===== config.mk =====
export PLATFORM = ihp-sg13g2
export DESIGN_NAME = dsec_ctrl_flat
export DESIGN_NICKNAME = d
export VERILOG_FILES = /design/src/rtl/dsec_pkg.sv /design/src/rtl/dsec_if.sv /design/src/rtl/dsec_key_seq.sv /design/src/rtl/dsec_ctrl.sv /design/src/flat_wrapper.sv
export SDC_FILE = /design/constraint.sdc
export NUM_CORES = 1
export LEC_CHECK = 0
export ABC_AREA = 1
export BUFFER_PORTS_ARGS = -buffer_cell sg13g2_buf_2
export CAP_MARGIN = 20
export CORE_AREA = 25 25 88 91
export DETAILED_ROUTE_END_ITERATION = 7
export DIE_AREA = 0 0 113 116
export PLACE_DENSITY_LB_ADDON = 0.3
export SLEW_MARGIN = 40
export SYNTH_ARGS = -nofsm -noshare
export SYNTH_HDL_FRONTEND = slang
export SYNTH_SLANG_ARGS = --single-unit

===== constraint.sdc =====
create_clock -name clk -period 0.8 [get_ports clk]
set_input_delay 0.12 -clock clk [delete_from_list [all_inputs] [get_ports clk]]
set_output_delay 0.12 -clock clk [all_outputs]
set_load 0.005 [all_outputs]

===== src/rtl/dsec_pkg.sv =====
// dsec_pkg: shared state encodings and parameter defaults for the DSEC control slice
package dsec_pkg;
  localparam logic [1:0] IDLE  = 2'd0;
  localparam logic [1:0] START = 2'd1;
  localparam logic [1:0] BUSY  = 2'd2;
  localparam logic [1:0] HOLD  = 2'd3;
  localparam int DEF_NUM_KEY_WORDS = 3;
  localparam int DEF_KSEL_W        = 2;
  localparam int DEF_CORE_TIMEOUT  = 64;
endpackage


===== src/rtl/dsec_if.sv =====
// dsec_if: handshake and strobe bundle between the DSEC controller and its datapath/host
//   slave  : controller side (takes key_config/in_valid/out_rcvd/core_done, drives the rest)
//   master : host/datapath side
interface dsec_if import dsec_pkg::*; #(
  parameter int KSEL_W = DEF_KSEL_W
) ();
  logic key_config;
  logic in_valid;
  logic out_rcvd;
  logic core_done;
  logic rdy;
  logic out_valid;
  logic error;
  logic key_we;
  logic [KSEL_W-1:0] key_sel;
  logic key_loaded;
  logic data_ld;
  logic core_start;
  logic out_ld;
  modport slave (
    input  key_config, in_valid, out_rcvd, core_done,
    output rdy, out_valid, error, key_we, key_sel, key_loaded, data_ld, core_start, out_ld
  );
  modport master (
    output key_config, in_valid, out_rcvd, core_done,
    input  rdy, out_valid, error, key_we, key_sel, key_loaded, data_ld, core_start, out_ld
  );
endinterface


===== src/rtl/dsec_key_seq.sv =====
// dsec_key_seq: key word sequencer (key_cnt, key_we/key_sel strobes, key_loaded, partial-key detect)
//   idle        : controller is in IDLE; key words and the partial check only count there
//   key_we      : same-cycle write strobe for key word key_sel
//   key_loaded  : registered, set when the last word of a set is written
//   partial_err : key_config dropped with a set half written; one-cycle event
module dsec_key_seq import dsec_pkg::*; #(
  parameter int NUM_KEY_WORDS = DEF_NUM_KEY_WORDS,
  parameter int KSEL_W        = DEF_KSEL_W
) (
  input  logic              clk,
  input  logic              rst,
  input  logic              idle,
  input  logic              key_config,
  input  logic              in_valid,
  output logic              key_we,
  output logic [KSEL_W-1:0] key_sel,
  output logic              key_loaded,
  output logic              partial_err
);
  logic [KSEL_W-1:0] key_cnt;
  logic last;
  assign key_sel = key_cnt;
  assign key_we = idle & key_config & in_valid;
  assign last = key_cnt == KSEL_W'(NUM_KEY_WORDS - 1);
  // key_cnt is only nonzero mid-set, so a low key_config in IDLE with key_cnt!=0 is the falling edge
  assign partial_err = idle & ~key_config & (key_cnt != '0);
  always_ff @(posedge clk)
    if (rst) begin
      key_cnt <= '0;
      key_loaded <= 1'b0;
    end else if (partial_err) begin
      key_cnt <= '0;
    end else if (key_we) begin
      key_cnt <= last ? '0 : key_cnt + KSEL_W'(1);
      key_loaded <= last;
    end
endmodule


===== src/rtl/dsec_ctrl.sv =====
// dsec_ctrl: control FSM sequencing the DSEC cipher datapath (key load, start, wait, hold)
//   clk, rst : clock, synchronous active-high reset
//   bus      : dsec_if.slave handshake/strobe bundle
//   err_cnt  : saturating error event count, present only with DSEC_ERR_COUNT_EN defined
module dsec_ctrl import dsec_pkg::*; #(
  parameter int NUM_KEY_WORDS = DEF_NUM_KEY_WORDS,
  parameter int KSEL_W        = DEF_KSEL_W,
  parameter int CORE_TIMEOUT  = DEF_CORE_TIMEOUT
) (
  input  logic       clk,
  input  logic       rst,
`ifdef DSEC_ERR_COUNT_EN
  output logic [7:0] err_cnt,
`endif
  dsec_if.slave      bus
);
  localparam int TW = $clog2(CORE_TIMEOUT + 1);
  logic [1:0] state, state_nx;
  logic [TW-1:0] tcnt;
  logic idle, busy, hold, accept, drop, bad_iv, tmo, partial_err, key_loaded;
  dsec_key_seq #(.NUM_KEY_WORDS(NUM_KEY_WORDS), .KSEL_W(KSEL_W)) u_key_seq (
    .clk(clk),
    .rst(rst),
    .idle(idle),
    .key_config(bus.key_config),
    .in_valid(bus.in_valid),
    .key_we(bus.key_we),
    .key_sel(bus.key_sel),
    .key_loaded(key_loaded),
    .partial_err(partial_err)
  );
  assign idle = state == IDLE;
  assign busy = state == BUSY;
  assign hold = state == HOLD;
  assign accept = idle & bus.in_valid & ~bus.key_config & key_loaded;
  assign drop = idle & bus.in_valid & ~bus.key_config & ~key_loaded;
  assign bad_iv = ~idle & bus.in_valid;
  // core_done on the last allowed BUSY cycle still completes normally
  assign tmo = busy & ~bus.core_done & (tcnt == TW'(CORE_TIMEOUT - 1));
  assign bus.rdy = idle;
  assign bus.key_loaded = key_loaded;
  assign bus.data_ld = accept;
  assign bus.out_ld = busy & bus.core_done;
  always_comb
    state_nx = idle ? (accept ? START : IDLE) :
               (state == START) ? BUSY :
               busy ? (bus.core_done ? HOLD : (tmo ? IDLE : BUSY)) :
               (bus.out_rcvd ? IDLE : HOLD);
  always_ff @(posedge clk)
    if (rst) begin
      state <= IDLE;
      tcnt <= '0;
      bus.error <= 1'b0;
      bus.out_valid <= 1'b0;
      bus.core_start <= 1'b0;
    end else begin
      state <= state_nx;
      tcnt <= (busy & ~bus.core_done & ~tmo) ? tcnt + TW'(1) : '0;
      bus.error <= bus.error | bad_iv | drop | tmo | partial_err;
      bus.out_valid <= (busy & bus.core_done) | (hold & ~bus.out_rcvd);
      bus.core_start <= accept;
    end
`ifdef DSEC_ERR_COUNT_EN
  logic [8:0] err_sum;
  assign err_sum = {1'b0, err_cnt} + 9'(bad_iv) + 9'(drop) + 9'(tmo) + 9'(partial_err);
  always_ff @(posedge clk)
    if (rst) err_cnt <= '0;
    else err_cnt <= err_sum[8] ? 8'hFF : err_sum[7:0];
`endif
endmodule


===== src/flat_wrapper.sv =====
// flat-port wrapper written by rule: the top's interface ports become plain ports
module dsec_ctrl_flat import dsec_pkg::*;
#(
  parameter int NUM_KEY_WORDS = DEF_NUM_KEY_WORDS,
  parameter int KSEL_W        = DEF_KSEL_W,
  parameter int CORE_TIMEOUT  = DEF_CORE_TIMEOUT
)
  (clk, rst, bus_key_config, bus_in_valid, bus_out_rcvd, bus_core_done, bus_rdy, bus_out_valid, bus_error, bus_key_we, bus_key_sel, bus_key_loaded, bus_data_ld, bus_core_start, bus_out_ld);
  dsec_if #(.KSEL_W(KSEL_W)) bus_i ();
  input  logic clk;
  input  logic rst;
  input wire logic [$bits(bus_i.key_config)-1:0] bus_key_config;
  input wire logic [$bits(bus_i.in_valid)-1:0] bus_in_valid;
  input wire logic [$bits(bus_i.out_rcvd)-1:0] bus_out_rcvd;
  input wire logic [$bits(bus_i.core_done)-1:0] bus_core_done;
  output wire logic [$bits(bus_i.rdy)-1:0] bus_rdy;
  output wire logic [$bits(bus_i.out_valid)-1:0] bus_out_valid;
  output wire logic [$bits(bus_i.error)-1:0] bus_error;
  output wire logic [$bits(bus_i.key_we)-1:0] bus_key_we;
  output wire logic [$bits(bus_i.key_sel)-1:0] bus_key_sel;
  output wire logic [$bits(bus_i.key_loaded)-1:0] bus_key_loaded;
  output wire logic [$bits(bus_i.data_ld)-1:0] bus_data_ld;
  output wire logic [$bits(bus_i.core_start)-1:0] bus_core_start;
  output wire logic [$bits(bus_i.out_ld)-1:0] bus_out_ld;
  assign bus_i.key_config = bus_key_config;
  assign bus_i.in_valid = bus_in_valid;
  assign bus_i.out_rcvd = bus_out_rcvd;
  assign bus_i.core_done = bus_core_done;
  assign bus_rdy = bus_i.rdy;
  assign bus_out_valid = bus_i.out_valid;
  assign bus_error = bus_i.error;
  assign bus_key_we = bus_i.key_we;
  assign bus_key_sel = bus_i.key_sel;
  assign bus_key_loaded = bus_i.key_loaded;
  assign bus_data_ld = bus_i.data_ld;
  assign bus_core_start = bus_i.core_start;
  assign bus_out_ld = bus_i.out_ld;
  dsec_ctrl #(.NUM_KEY_WORDS(NUM_KEY_WORDS), .KSEL_W(KSEL_W), .CORE_TIMEOUT(CORE_TIMEOUT)) u_core (.clk(clk), .rst(rst), .bus(bus_i));
endmodule

## Word-level counts from Yosys, hierarchy flattened

Cells that the tools add are included.

- Output and inout bits: 10
- Word-level logic and storage cells: 54
- Input bits: 6
- Flip-flop bits (word level): 15

- Reduce and logical (&&, ||, !) cells: 5
- Bitwise gates (word level): 27
- Equality and inequality tests: 5
- Mux-type cells: 8
- $add $sub $neg: 2

Operators by type and width:

| operator | number |
|---|---|
| bitwise AND 1 bit | 14 |
| two-way mux 2 bit | 7 |
| inverter 1 bit | 8 |
| adder 7 x 1 -> 7 bit, second input constant | 1 |
| == test 7 x 6 -> 1 bit, second input constant | 1 |
| == test 2 bit, second input constant | 3 |
| OR 1 bit | 5 |
| OR reduction 2 bit | 2 |
| adder 2 x 1 -> 2 bit, second input constant | 1 |
| == test 2 x 1 -> 1 bit, second input constant | 1 |
| zero test 2 bit | 1 |
| AND reduction 2 bit | 1 |
| nonzero test 2 bit | 1 |
| two-way mux 1 bit | 1 |

## Depth between registers and ports, before layout

Gate-level depths: netlist of run 1.

- Depth after elaboration: 8
- Gate-level depth with buffers: 7
- Mapped depth without buffers: 7

## Cells and area by module

From an unflattened synthesis of run 1, not the netlist that was laid out.

- Cell total of the unflattened synthesis: 92
- Area total of the unflattened synthesis: 1,348.1 um2

By module, submodules not included:

| module | seq. area each (um2) | area an instance (um2) | cells an instance | times used |
|---|---|---|---|---|
| dsec_ctrl | 587.9 | 1,008.8 | 65 | 1 |
| dsec_key_seq | 147.0 | 339.3 | 27 | 1 |

## Worst setup path before layout of run 1

Ideal clock, no wire load.

- Kind: register to register
- Start: register u_core.tcnt[0]
- End: register u_core.state[1]
- Setup slack: -0.003 ns
- Required time: 0.678 ns
- Period minus slack after synthesis: 0.803 ns
- Path buffers: 0
- Setup time: 0.122 ns
- Stages on the path, launching flop included: 6
- Data arrival time: 0.682 ns
- Cells stage by stage: dfrbpq_1 nand3_1 nor3_2 nand4_1 nand2_1 a21oi_2

- Cells in the longest elaborated chain, start to end: 7

RTL lines:

| item | line | RTL |
|---|---|---|
| from (decl) | dsec_ctrl.sv:19 | `logic [TW-1:0] tcnt;` |
| from (signal assigned) | dsec_ctrl.sv:58 | `tcnt <= (busy & ~bus.core_done & ~tmo) ? tcnt + TW'(1) : '0;` |
| == test 7 x 6 -> 1 bit | dsec_ctrl.sv:39 | `assign tmo = busy & ~bus.core_done & (tcnt == TW'(CORE_TIMEOUT - 1));` |
| bitwise AND 1 bit | dsec_ctrl.sv:39 |  |
| two-way mux 2 bit (3 in series) | dsec_ctrl.sv:47 | `busy ? (bus.core_done ? HOLD : (tmo ? IDLE : BUSY)) :` |
| two-way mux 2 bit | dsec_ctrl.sv:46 | `(state == START) ? BUSY :` |
| two-way mux 2 bit | dsec_ctrl.sv:45 | `state_nx = idle ? (accept ? START : IDLE) :` |
| to (signal assigned) | dsec_ctrl.sv:57 | `state <= state_nx;` |
| to (decl) | dsec_ctrl.sv:18 | `logic [1:0] state, state_nx;` |

Every way passes these cells.
A chain may end at the register's enable or synchronous reset.

## Worst setup path after layout of run 1

- Start: register u_core.state[0]
- End: output port bus_out_ld

- Cells in the longest elaborated chain, start to end: 2

RTL lines:

| item | line | RTL |
|---|---|---|
| == test 2 bit | dsec_ctrl.sv:33 | `assign busy = state == BUSY;` |
| bitwise AND 1 bit | dsec_ctrl.sv:43 | `assign bus.out_ld = busy & bus.core_done;` |
| to (decl) | flat_wrapper.sv:24 | `output wire logic [$bits(bus_i.out_ld)-1:0] bus_out_ld;` |

Every way passes these cells.

==> run_results.csv, run 1 <==
group,metric,value,unit
floorplan,tap_cells,0,
global_routing,grt_usage,0.0277,
run,max_cap_viol_count,0,
clock_network,path_clk_slew,0.05,ns
placement,routabilityCongestion,0.467,
timing,max_slew_margin,0.947,
floorplan,die_w,113,µm
synthesis,synthCells,87,
route,routed-wl-metal3,855,µm
cells_and_area,multiInputGateArea,517,µm²
cells_and_area,num-fill-cells,253,
global_routing,grt.overflow.total,0,
critical_path,cp_max_fo,3,
critical_path,max_stage_delay,0.19,ns
critical_path,crit_chain,"buf_4, nor2_2, inv_2, buf_2, nor2b_2, buf_2",
timing,min_period_over_period,1.12,
timing,rsz0062_at_grt,"yes",
power,pwr-share-comb,0.048,
cells_and_area,diodes,0,
route,wl_per_cell,16.9,µm
status,violations,"setup timing",
route,drtPass1Iterations,4,
synthesis,synth.most_common_cell,"inv_1",
worst_hold_path,hp-class,"in2reg",
route,wl,2380,µm
cells_and_area,instances_no_fill,141,
global_routing,antenna_found_initial,0,
timing,tightest_slew,0.133,ns
power,sw_frac_of_total,0.150,
route,antenna_left,0,
power,internal_power,1.18,mW
clock_network,root_buffer,"buf_2",
route,wl_metal2,1500,µm
timing,finalCriticalPeriod,0.894,ns
floorplan,dieHeight,116,µm
critical_path,crit_arrival,0.77,ns
route,route.detailed.drc,0,
global_routing,grt_start_max_net_pins,7,
floorplan,rows,17,
timing,fin_ws,-0.0938,ns
route,wl_metal4,18,µm
timing,tns,-0.612,ns
synthesis,synth_ff_type,"dfrbpq_1",
synthesis,synth_area,1320,µm²
status,status,"finished, violations left",
route,drtIter0Drc,34,
clock_network,insertion_delay,0.18,ns
timing,clock.fmax,1120,MHz
timing,slew_viol_final,0,
critical_path,critical_path_class,"reg2out",
timing,finalHoldViolCount,0,
power,power.density,760,nW/µm²
synthesis,ys_seq_area_frac,0.557,
global_routing,grt_pass1_vias,646,
floorplan,die_area,13100,µm²
placement,place_inst,125,
synthesis,netlist_top_cells_area,"dfrbpq_1 (56%), inv_1 (7.8%), nor2_1 (6.6%)",
route,via_per_inst,4.56,
global_routing,grt_pass1_wl,3870,µm
critical_path,crit_path_start_kind,"flop",
critical_path,cp_common_cell,"buf_2",
clock_network,cts_buffers,5,
placement,dp_hpwl,1860,µm
cells_and_area,area_growth,38.2,%
timing,skew,0.00641,ns
floorplan,io-pin-count,16,
power,power_frac_clock,0.210,
timing,whs,0.173,ns
critical_path,endpoint_kind,"primary output",
synthesis,yosys_warnings,1,
power,vdd.ir_drop.worst,0.00433,V
synthesis,post-synth-top-area-cell,"dfrbpq_1",
placement,port_buffers,15,
cells_and_area,drive_above_1_share,0.340,
clock_network,ctsHoldBuffers,0,
synthesis,synth_area_per_cell,15.2,µm²
floorplan,core_area,4010,µm²
power,switchingPower,0.208,mW
cells_and_area,final_nets,148,
critical_path,worst_path_max_delay_cell,"dfrbpq_2",
cells_and_area,regArea,740,µm²
clock_network,clock_path_buffers,2,
timing,drv_fanout,0,
synthesis,synth-seq-cells,15,
synthesis,netlist.area_leader.share,0.557,
route,dr_total_vias,643,
clock_network,cts_tree,"built",
floorplan,start_util,0.329,
power,seqPwrFrac,0.742,
route,highest_layer,"Metal4",
synthesis,synth_commonest_cells,"inv_1 (19), dfrbpq_1 (15), nor2_1 (12)",
synthesis,ys_types,17,
timing,setup_violations,17,
clock_network,cts_sinks,15,
power,p_leak,143,nW
critical_path,required,0.68,ns
clock_network,htreeDepth,2,
worst max-delay path: cells and delay by family, from the launching register on:
kind	cells	cell delay (ns)
AND/OR/NAND/NOR	2	0.12
buffers and inverters	4	0.29
flip-flops	1	0.19
through the flow:
| stage | area [µm²] | setup slack [ns] | total power [mW] | util |
|---|---|---|---|---|
| global placement | 1620 | -0.0307 | 1.10 | 0.405 |
| finish | 1820 | -0.0938 | 1.39 | 0.455 |
| global route | 1820 | -0.169 | 1.44 | 0.455 |
| floorplan | 1420 | 0.00821 | 1.07 | - |
| detailed placement | 1620 | -0.0573 | 1.10 | 0.405 |
| CTS | 1810 | -0.109 | 1.40 | 0.452 |
cells in the final DEF, fill, tap and decap left out, drive strengths merged:
cell type / count
nor3: 8
nand3: 5
dfrbpq: 15
nor2: 13
nand2: 9
inv: 21
tiehi: 15
nand2b: 1
buf: 39
a21oi: 10
o21ai: 3
nand4: 1
nor2b: 1
power groups by stage:
stage	Combinational, mW	Sequential, mW	Clock (mW)
final	0.0664	1.03	0.292
after detailed placement	0.0606	1.04	0
after CTS	0.0662	1.03	0.307
after global placement	0.0587	1.04	0
after floorplan	0.0304	1.04	0
after global routing	0.0763	1.03	0.334
path summary, 6_finish.rpt:
kind              startpoint                     endpoint  slack (ns)  depth (start not counted)
max          u_core.state[0]                   bus_out_ld       -0.09                          6
min             bus_out_rcvd         u_core.bus.out_valid        0.17                          4
max reg2reg  u_core.state[1]  u_core.u_key_seq.key_loaded       -0.06                          7
min reg2reg   u_core.tcnt[6]               u_core.tcnt[6]        0.30                          2
area by class of cell:
type                       instances  share of cell area
tie                               15              0.0597
sequential                        15               0.406
multi-input combinational         51               0.284
inverter                          20              0.0667
timing repair buffer              34               0.156
clock inverter                     1             0.00299
clock buffer                       5              0.0249
timing repair:
| item | 4_1_cts | 5_1_grt |
|---|---|---|
| pin swaps | 6 | 6 |
| cloned | 0 | 0 |
| setup endpoints to repair | 16 | 19 |
| resized for setup | 15 | 4 |
| setup buffers | 10 | 2 |
flip-flops by register name, summed over array words and instances, names as in the netlist:
name and flops:
u_core.bus.core_start 1, u_core.bus.error 1, u_core.bus.out_valid 1, u_core.state 2, u_core.tcnt 7, u_core.u_key_seq.key_loaded 1
u_core.u_key_seq.key_sel 2
cell families (layout without fill, tap and decap cells):
family / Yosys count / count (layout) / synth area share
AOI/OAI and AO/OA: 13 / 13 / 0.0935
buffers and inverters: 20 / 60 / 0.0839
DFF: 15 / 15 / 0.557
other: 1 / 15 / 0.00550
and+or+nand+nor: 38 / 38 / 0.260
layer usage:
| layer | up-vias | GRT usage |
|---|---|---|
| Metal3 | 8 | 0.0378 |
| Metal2 | 258 | 0.0770 |
| Metal4 | 0 | 0 |
| Metal1 | 377 | - |
| Metal5 | - | 0 |
Note: power is estimated with default switching activity, not from simulation.
==> run 2: changes to the inputs <==
--- a/config.mk
+++ b/config.mk
@@ -15,4 +15,5 @@
 export SLEW_MARGIN = 40
 export SYNTH_ARGS = -nofsm -noshare
 export SYNTH_HDL_FRONTEND = slang
+export SYNTH_HIERARCHICAL = 1
 export SYNTH_SLANG_ARGS = --single-unit
==> run_results.csv, run 2 <==
group,metric,value,unit
clock_network,ctsHoldBuffers,0,
placement,routabilityCongestion,0.479,
cells_and_area,fin_area,1910,µm²
placement,placed_cell_area,1660,µm²
synthesis,synth_commonest_cells,"inv_1 (17), dfrbpq_1 (15), nor2_1 (15)",
synthesis,synth_area_per_cell,14.7,µm²
timing,clock.fmax,1130,MHz
timing,slew_viol_final,0,
synthesis,netlist.area_leader.share,0.545,
floorplan,start_util,0.336,
critical_path,worstRegToRegCells,9,
global_routing,grt_usage,0.0300,
route,antenna_left,0,
route,wl,2630,µm
power,power.density,757,nW/µm²
placement,port_buffers,15,
global_routing,grt_pass1_vias,717,
status,violations,"setup timing",
timing,tightest_slew,0.142,ns
power,vdd.ir_drop.worst,0.00318,V
synthesis,synth_area,1350,µm²
critical_path,r2r_setup_slack,-0.08,ns
timing,setup_violations,15,
cells_and_area,final_nets,155,
timing,max_slew_margin,0.943,
synthesis,netlist_top_cells_area,"dfrbpq_1 (55%), nor2_1 (8.1%), inv_1 (6.9%)",
timing,drv_fanout,0,
critical_path,crit_arrival,0.96,ns
route,dr_total_vias,705,
critical_path,required,0.87,ns
clock_network,clock_path_buffers,2,
status,status,"finished, violations left",
timing,skew,0.00611,ns
clock_network,cts_sinks,15,
timing,tns,-0.341,ns
critical_path,critical_path_class,"reg2reg",
placement,dp_hpwl,1960,µm
synthesis,post-synth-top-area-cell,"dfrbpq_1",
cells_and_area,num-fill-cells,256,
cells_and_area,largest_register_ffs,7,
power,p_leak,136,nW
critical_path,crit_path_start_kind,"flop",
global_routing,antenna_found_initial,0,
clock_network,htreeDepth,2,
global_routing,grt_start_max_net_pins,7,
floorplan,dieHeight,116,µm
global_routing,grt.overflow.total,0,
cells_and_area,drive_above_1_share,0.378,
cells_and_area,regMostFlops,"u_core/tcnt",
route,drtPass1Iterations,4,
critical_path,rr_endpoint,"u_core/u_key_seq/key_loaded",
floorplan,core_area,4010,µm²
cells_and_area,final_cell_mix,"buf_2 (23), buf_1 (18), inv_1 (15), tiehi (15), dfrbpq_1 (12)",
cells_and_area,area_growth,41.9,%
timing,whs,0.166,ns
timing,rsz0062_at_grt,"yes",
critical_path,crit_end,"u_core/u_key_seq/key_loaded",
synthesis,ys_seq_area_frac,0.545,
critical_path,crit_path_start,"u_core/state[1]",
route,drtIter0Drc,31,
timing,finalCriticalPeriod,0.882,ns
floorplan,die_area,13100,µm²
route,wl_per_cell,17.8,µm
synthesis,synthCells,92,
route,via_per_inst,4.76,
clock_network,path_clk_slew,0.05,ns
timing,finalHoldViolCount,0,
power,report.power.total,1.45,mW
global_routing,grt_pass1_wl,4090,µm
floorplan,tap_cells,0,
cells_and_area,final_common_cell,"buf_2",
synthesis,synth_ff_type,"dfrbpq_1",
critical_path,endpoint_kind,"flop",
critical_path,r2r_start,"u_core/state[1]",
floorplan,die_w,113,µm
clock_network,cts_tree,"built",
cells_and_area,utilization,0.477,
timing,fin_ws,-0.0816,ns
synthesis,yosys_warnings,5,
clock_network,insertion_delay,0.19,ns
cells_and_area,diodes,0,
route,route.detailed.drc,0,
clock_network,root_buffer,"buf_2",
timing,min_period_over_period,1.10,
clock_network,cts_buffers,5,
floorplan,io-pin-count,16,
synthesis,ys_types,17,
floorplan,rows,17,
run,max_cap_viol_count,0,
worst_hold_path,hp-class,"in2reg",
synthesis,synth.most_common_cell,"inv_1",
critical_path,cp_max_fo,5,
synthesis,synth-seq-cells,15,
==> run 2: cell count changes after synthesis, sizes merged <==
cell | previous run | this run
a21oi | 10 | 9
inv | 20 | 18
nand2 | 9 | 13
nand2b | 1 | 3
nand4 | 1 | 0
nor2 | 13 | 15
nor2b | 1 | 2
nor4 | 0 | 1
o21ai | 3 | 1
tiehi | 1 | 2
==> run 2: power breakdown <==
part,switching (mW),total [mW],internal [mW]
sequential,0.00810,1.04,1.03
clock,0.173,0.300,0.127
combinational,0.0585,0.110,0.0516
total,0.240,1.45,1.21
==> run 2: cell families (layout without fill, tap and decap cells) <==
kind of cell,Yosys count,count (layout),synth area share
compound gates,10,10,0.0673
simple gates,47,47,0.303
flops,15,15,0.545
buf+inv,18,61,0.0740
other cells,2,15,0.0108
==> run 2: metal layers <==
| metal | wire length (µm) | global-route usage | vias to the layer above |
|---|---|---|---|
| Metal5 | 0 | 0 | - |
| Metal4 | 32 | 0.000352 | 0 |
| Metal3 | 939 | 0.0426 | 11 |
| Metal2 | 1660 | 0.0809 | 298 |
| Metal1 | - | - | 396 |
==> run 2: what timing repair did <==
| action | in CTS | in global routing |
|---|---|---|
| setup buffers | 8 | 4 |
| setup endpoints to repair | 18 | 18 |
| gates resized for setup | 10 | 19 |
| pin swaps | 0 | 4 |
| gates cloned | 0 | 0 |
==> run 2: cell type report <==
cell class	count	area, µm²	share of cell area
timing repair buffer	37	308	0.161
multi-input combinational	57	591	0.309
clock buffer	5	45.4	0.0237
inverter	18	112	0.0588
sequential	15	740	0.387
tie	15	109	0.0569
clock inverter	1	5.44	0.00285
==> run 2: critical path: stages, from the launching register on <==
cell,delay (ns)
dfrbpq_2,0.20
inv_2,0.04
nand2_2,0.07
inv_4,0.04
buf_1,0.07
nand3_1,0.10
buf_4,0.12
nand2b_2,0.03
nand2_2,0.05
nor2_2,0.05
==> run 2: worst min-delay path by stage <==
stage / slack, ns / cells past startpoint / start / to
6_report: 0.17 / 4 / bus_out_rcvd / u_core/state[1]
2_1_floorplan: 0.17 / 1 / rst / u_core/bus.error
4_1_cts: 0.16 / 4 / rst / u_core/tcnt[5]
3_3_place_gp: 0.28 / 2 / u_core/tcnt[6] / u_core/tcnt[6]
3_5_place_dp: 0.29 / 2 / u_core/tcnt[6] / u_core/tcnt[6]
5_1_grt: 0.17 / 4 / bus_out_rcvd / u_core/state[1]
==> run 2: through the flow <==
step	instances	worst slack, ns
floorplan	105	0.0201
global placement	131	-0.0811
detailed placement	131	-0.0799
CTS	145	-0.0617
global route	148	-0.138
finish	148	-0.0816
